<file path="src/rtl/suma_mult_wb_if.sv">
// Wishbone B4 classic bus bundle between the management SoC initiator and the
// suma_mult responder. Signal names keep the responder-side direction suffixes.
interface suma_mult_wb_if;
    logic        wbs_cyc_i;
    logic        wbs_stb_i;
    logic        wbs_we_i;
    logic [3:0]  wbs_sel_i;
    logic [31:0] wbs_adr_i;
    logic [31:0] wbs_dat_i;
    logic        wbs_ack_o;
    logic [31:0] wbs_dat_o;

    modport master (
        output wbs_cyc_i, wbs_stb_i, wbs_we_i, wbs_sel_i, wbs_adr_i, wbs_dat_i,
        input  wbs_ack_o, wbs_dat_o
    );

    modport slave (
        input  wbs_cyc_i, wbs_stb_i, wbs_we_i, wbs_sel_i, wbs_adr_i, wbs_dat_i,
        output wbs_ack_o, wbs_dat_o
    );
endinterface

</file>
<file path="src/rtl/suma_mult_wb_slave.sv">
// Wishbone register front-end for the suma_mult core: CTRL/N/STATUS/RESULT map,
// registered ack, start handshake FSM with timeout, result capture and level irq.
module suma_mult_wb_slave #(
    parameter logic [31:0] BASE_ADDR     = 32'h3000_0000,
    parameter int          START_TIMEOUT = 16
) (
    input  logic                wb_clk_i,
    input  logic                wb_rst_i,
    suma_mult_wb_if.slave       wbs,
    output logic                core_start_o,
    output logic [15:0]         core_n_o,
    input  logic [31:0]         core_x_i,
    input  logic                core_b_i,
    output logic                irq_o
);

    localparam int TW = $clog2(START_TIMEOUT + 1);
    localparam logic [TW-1:0] START_LAST = TW'(START_TIMEOUT - 1);

    typedef enum logic [1:0] {
        ST_IDLE    = 2'd0,
        ST_START   = 2'd1,
        ST_RUN     = 2'd2,
        ST_CAPTURE = 2'd3
    } state_t;

    state_t        state, state_nxt;
    logic [TW-1:0] start_cnt;
    logic          irq_en, done, timeout;
    logic [31:0]   result;
    logic [31:0]   rdata;
    logic          busy;

    logic          hit, wr, rd;
    logic [1:0]    reg_idx;
    logic          ctrl_wr, n_wr, status_wr;
    logic          start_req, timeout_evt, capture;
    logic          unused_bits;

    assign reg_idx   = wbs.wbs_adr_i[3:2];
    assign hit       = (wbs.wbs_adr_i[31:4] == BASE_ADDR[31:4]) && wbs.wbs_cyc_i
                       && wbs.wbs_stb_i && !wbs.wbs_ack_o;
    assign wr        = hit && wbs.wbs_we_i;
    assign rd        = hit && !wbs.wbs_we_i;
    // START and W1C bits live in byte lane 0, so those writes need sel[0].
    assign ctrl_wr   = wr && (reg_idx == 2'd0) && wbs.wbs_sel_i[0];
    assign n_wr      = wr && (reg_idx == 2'd1);
    assign status_wr = wr && (reg_idx == 2'd2) && wbs.wbs_sel_i[0];

    assign start_req   = ctrl_wr && wbs.wbs_dat_i[0] && (state == ST_IDLE);
    assign timeout_evt = (state == ST_START) && !core_b_i && (start_cnt == START_LAST);
    assign capture     = (state == ST_CAPTURE);
    assign unused_bits = ^{wbs.wbs_adr_i[1:0], wbs.wbs_dat_i[31:16], wbs.wbs_sel_i[3:2]};

    // State register; the start counter restarts every time START is entered.
    always_ff @(posedge wb_clk_i) begin
        if (!wb_rst_i) begin
            state     <= ST_IDLE;
            start_cnt <= '0;
        end else begin
            state     <= state_nxt;
            start_cnt <= (state == ST_START) ? start_cnt + 1'b1 : '0;
        end
    end

    always_comb begin
        // NOTE: default first so every path assigns state_nxt and no latch is inferred.
        state_nxt = state;
        unique case (state)
            ST_IDLE:    if (start_req) state_nxt = ST_START;
            ST_START:   if (core_b_i) state_nxt = ST_RUN;
                        else if (timeout_evt) state_nxt = ST_IDLE;
            ST_RUN:     if (!core_b_i) state_nxt = ST_CAPTURE;
            ST_CAPTURE: state_nxt = ST_IDLE;
            default:    state_nxt = ST_IDLE;
        endcase
    end

    always_comb begin
        core_start_o = (state == ST_START);
        busy         = (state != ST_IDLE);
    end

    always_comb begin
        rdata = '0;
        unique case (reg_idx)
            2'd0: rdata = {30'd0, irq_en, 1'b0};
            2'd1: rdata = {16'd0, core_n_o};
            2'd2: rdata = {28'd0, core_b_i, timeout, done, busy};
            2'd3: rdata = result;
            default: rdata = '0;
        endcase
    end

    // NOTE: registers use non-blocking assignments so every read sees pre-edge values.
    always_ff @(posedge wb_clk_i) begin
        if (!wb_rst_i) begin
            wbs.wbs_ack_o <= 1'b0;
            wbs.wbs_dat_o <= '0;
            irq_en        <= 1'b0;
            core_n_o      <= '0;
            done          <= 1'b0;
            timeout       <= 1'b0;
            result        <= '0;
            irq_o         <= 1'b0;
        end else begin
            wbs.wbs_ack_o <= hit;
            wbs.wbs_dat_o <= rd ? rdata : 32'd0;

            if (ctrl_wr) irq_en <= wbs.wbs_dat_i[1];
            if (n_wr && wbs.wbs_sel_i[0]) core_n_o[7:0]  <= wbs.wbs_dat_i[7:0];
            if (n_wr && wbs.wbs_sel_i[1]) core_n_o[15:8] <= wbs.wbs_dat_i[15:8];

            // Hardware set beats a software clear landing on the same edge.
            if (capture)                              done <= 1'b1;
            else if (status_wr && wbs.wbs_dat_i[1])   done <= 1'b0;
            if (timeout_evt)                          timeout <= 1'b1;
            else if (status_wr && wbs.wbs_dat_i[2])   timeout <= 1'b0;

            if (capture) result <= core_x_i;
            irq_o <= irq_en & done;
        end
    end

endmodule

</file>
<file path="src/flat_wrapper.sv">
// flat-port wrapper written by rule: the top's interface ports become plain ports
module suma_mult_wb_slave_flat 
#(
    parameter logic [31:0] BASE_ADDR     = 32'h3000_0000,
    parameter int          START_TIMEOUT = 16
)
  (wb_clk_i, wb_rst_i, core_start_o, core_n_o, core_x_i, core_b_i, irq_o, wbs_wbs_cyc_i, wbs_wbs_stb_i, wbs_wbs_we_i, wbs_wbs_sel_i, wbs_wbs_adr_i, wbs_wbs_dat_i, wbs_wbs_ack_o, wbs_wbs_dat_o);
  suma_mult_wb_if wbs_i ();
  input  logic wb_clk_i;
  input  logic wb_rst_i;
  output logic core_start_o;
  output logic [15:0] core_n_o;
  input  logic [31:0] core_x_i;
  input  logic core_b_i;
  output logic irq_o;
  input wire logic [$bits(wbs_i.wbs_cyc_i)-1:0] wbs_wbs_cyc_i;
  input wire logic [$bits(wbs_i.wbs_stb_i)-1:0] wbs_wbs_stb_i;
  input wire logic [$bits(wbs_i.wbs_we_i)-1:0] wbs_wbs_we_i;
  input wire logic [$bits(wbs_i.wbs_sel_i)-1:0] wbs_wbs_sel_i;
  input wire logic [$bits(wbs_i.wbs_adr_i)-1:0] wbs_wbs_adr_i;
  input wire logic [$bits(wbs_i.wbs_dat_i)-1:0] wbs_wbs_dat_i;
  output wire logic [$bits(wbs_i.wbs_ack_o)-1:0] wbs_wbs_ack_o;
  output wire logic [$bits(wbs_i.wbs_dat_o)-1:0] wbs_wbs_dat_o;
  assign wbs_i.wbs_cyc_i = wbs_wbs_cyc_i;
  assign wbs_i.wbs_stb_i = wbs_wbs_stb_i;
  assign wbs_i.wbs_we_i = wbs_wbs_we_i;
  assign wbs_i.wbs_sel_i = wbs_wbs_sel_i;
  assign wbs_i.wbs_adr_i = wbs_wbs_adr_i;
  assign wbs_i.wbs_dat_i = wbs_wbs_dat_i;
  assign wbs_wbs_ack_o = wbs_i.wbs_ack_o;
  assign wbs_wbs_dat_o = wbs_i.wbs_dat_o;
  suma_mult_wb_slave #(.BASE_ADDR(BASE_ADDR), .START_TIMEOUT(START_TIMEOUT)) u_core (.wb_clk_i(wb_clk_i), .wb_rst_i(wb_rst_i), .wbs(wbs_i), .core_start_o(core_start_o), .core_n_o(core_n_o), .core_x_i(core_x_i), .core_b_i(core_b_i), .irq_o(irq_o));
endmodule
</file>
<file path="config.mk">
export PLATFORM = asap7
export DESIGN_NAME = suma_mult_wb_slave_flat
export DESIGN_NICKNAME = d
export VERILOG_FILES = /design/src/rtl/suma_mult_wb_if.sv /design/src/rtl/suma_mult_wb_slave.sv /design/src/flat_wrapper.sv
export SDC_FILE = /design/constraint.sdc
export NUM_CORES = 1
export LEC_CHECK = 0
export BUFFER_PORTS_ARGS = -buffer_cell BUFx4_ASAP7_75t_R
export CAP_MARGIN = 25
export CORE_UTILIZATION = 47
export CORNER = WC
export DETAILED_ROUTE_END_ITERATION = 8
export GPL_ROUTABILITY_DRIVEN = 0
export PLACE_DENSITY_LB_ADDON = 0.2
export SYNTH_ARGS = -nofsm -noshare
export SYNTH_HDL_FRONTEND = slang
export SYNTH_SLANG_ARGS = --single-unit
</file>
<file path="constraint.sdc">
# times in ps, capacitances in fF
create_clock -name wb_clk_i -period 440 [get_ports wb_clk_i]
set_clock_uncertainty 10 [all_clocks]
set_input_delay 44 -clock wb_clk_i [delete_from_list [all_inputs] [get_ports wb_clk_i]]
set_output_delay 44 -clock wb_clk_i [all_outputs]
set_load 0.5 [all_outputs]
</file>
==> results_dict.tcl <==
set metrics [dict create \
    drc 0 \
    final-max-slew-violation-count 0 \
    initial_core_util 0.481 \
    cap_viol_max_count 0 \
    totalWireLength_um 1170 \
    hold_violations 0 \
    drtAntennaViolNets 0 \
    whs_ps 8.44 \
    rsz0062_at_grt "false" \
    max_freq_ghz 2.43 \
    fillCellCount 662 \
    crit_fanout 16 \
    synth_area_leaders "DFFHQNx1 (45%), OA211x2 (11%), NAND2x1 (9.1%)" \
    numPortBuffers 136 \
    grt_pass1_wl_um 1920 \
    cts_made_buffers 9 \
    core_area_um2 124 \
    boundaryPins 157 \
    vias 4232 \
    path_clk_slew_ps 39 \
    viasPerCell 6.18 \
    cts-root-buf "BUFx4" \
    timing.final.crit_period_ps 411 \
    cts_setup_buffers 0 \
    cellLeakagePower_nw 1130 \
    grt_usage 0.0838 \
    multi_input_area_um2 24.0 \
    routedWlPerCell_um 1.71 \
    firstDrtPassIters 3 \
    synthDistinctLibCells 28 \
    synth_cells 462 \
    clock_path_buffers 2 \
    p_per_area_nw_per_um2 4510 \
    synth.avg_cell_area_um2 0.129 \
    fin_cells 685 \
    netlist_area_um2 59.7 \
    arrival_ps 473 \
    end_kind "register" \
    htreeDepth 3 \
    yosysWarnings 1 \
    antenna_cells 0 \
    fin_crit_sh 0.935 \
    seq_area_frac_synth 0.449 \
    dp_cells 622 \
    hold_class "input pin to register" \
    worstMarginPinSlew_ps 159 \
    drt-initial-drc-count 59 \
    die_height_um 13.3 \
    cts_tree "done" \
    hpwl_um 895 \
    start_kind "register" \
    synth_fp_nets 568 \
    layout.nets 705 \
    cts.sinks 92 \
    irDropWorstVdd_mv 3.33 \
    worstPathRequired_ps 502 \
    grt_pass1_vias 4321 \
    synth_top_cell_by_area "DFFHQNx1" \
    dieWidth_um 13.3 \
    setup_violations 0 \
    rows 41 \
    clock_latency_ps 93 \
    grt_max_degree 36 \
    ys_ff_latch 92 \
    slew_headroom 0.504 \
    status "finished, final reports clean" \
    die_area_um2 176 \
    critPathKind "register to register" \
    final-seq-area_um2 26.8 \
    drive_gt1_frac 0.504 \
    overflow 0 \
    netlist.area_leader.share 0.449 \
    syn2layout_area_growth_pct 29.0 \
]
## final cells by class
type / count / share of cell area
clock buffer: 13 / 0.0221
clock inverter: 2 / 0.00227
inverter: 71 / 0.0403
multi-input combinational: 225 / 0.312
sequential: 92 / 0.348
tap: 82 / 0.0310
timing repair buffer: 200 / 0.245
## cells by family after synthesis
logic type	after synthesis	share of synthesized area
XOR/XNOR	1	0.00268
buffers and inverters	145	0.149
AO/OA/AOI/OAI	82	0.169
flip-flops	92	0.449
AND/OR/NAND/NOR	142	0.230
## placed cells by master (no fill, tap or decap), types with 6 or more instances in the layout
cell / netlist / final
OR5x2: 7 / 7
AND3x1: 8 / 8
NOR2x1: 18 / 18
NAND2x1: 62 / 62
OA211x2: 55 / 55
AOI221x1: 8 / 8
DFFHQNx1: 92 / 92
OAI21x1: 10 / 10
BUFx3: 2 / 6
BUFx2: 68 / 56
INVx1: 71 / 71
OR4x1: 12 / 12
AND2x2: 7 / 7
OR3x1: 6 / 6
NOR2x2: 10 / 10
BUFx4: 0 / 145
## what timing repair did
action,in CTS,in global routing
endpoints found under the hold margin,48,0
hold buffers,48,0
gates resized for setup,0,0
## cell usage after synthesis (all sizes together)
master	instances
AND5	3
AOI21	1
AOI221	8
OR4	14
AND4	2
OR3	6
BUF	74
DFFHQN	92
INV	71
OR5	8
OR2	3
OAI21	10
AND3	8
OA211	55
XOR2	1
NOR2	28
OA21	4
AO21	4
AND2	7
NAND2	62
NOR3	1
## flip-flops by register name, indices dropped and copies added, names as in the netlist
register / cells
u_core.timeout: 1
u_core.wbs.wbs_dat_o: 32
u_core.start_cnt: 5
u_core.irq_en: 1
u_core.core_n_o: 16
u_core.done: 1
u_core.irq_o: 1
u_core.state: 2
u_core.wbs.wbs_ack_o: 1
u_core.result: 32
## through the flow
stage	util	TNS [ps]	setup slack, ps	total power [W]	instance area (µm²)
floorplan	-	0	2.84	0.000211	59.7
global placement	0.577	-1032	-31.9	0.000229	71.7
detailed placement	0.577	-1124	-34.2	0.000229	71.7
CTS	0.620	0	28.8	0.000349	77.1
global route	0.620	0	20.4	0.000357	77.1
finish	0.620	0	28.8	0.000348	77.1
## final timing paths
kind                        start                        to  slack (ps)  cells past startpoint
max reg2reg  u_core.wbs.wbs_ack_o  u_core.wbs.wbs_dat_o[16]          29                      6
min              wbs_wbs_dat_i[2]        u_core.core_n_o[2]           8                      4
min reg2reg     u_core.result[17]  u_core.wbs.wbs_dat_o[17]          69                      1
max          u_core.wbs.wbs_ack_o  u_core.wbs.wbs_dat_o[16]          29                      6
## power by group
| part | switching [W] | internal, W | total, W |
|---|---|---|---|
| logic | 0.0000109 | 0.0000206 | 0.0000323 |
| clock network | 0.0000623 | 0.0000595 | 0.000122 |
| registers | 0.00000000000000506 | 0.000193 | 0.000194 |
## per-layer routing
metal  wire, µm  GRT usage  vias up
M6            0          0        0
M7            0          0        -
M3          546      0.162      230
M5          104     0.0522        0
M2          434      0.175     2154
M1            -          -     1750
M4           85     0.0248       98
## worst max-delay path, stage by stage (launching register included)
cell and delay, ps:
DFFHQNx1 80, INVx1 18, OR4x1 62, OR3x1 68, OR4x1 72, BUFx6f 54, NOR2x1 22
(Power assumes the default switching activity.)
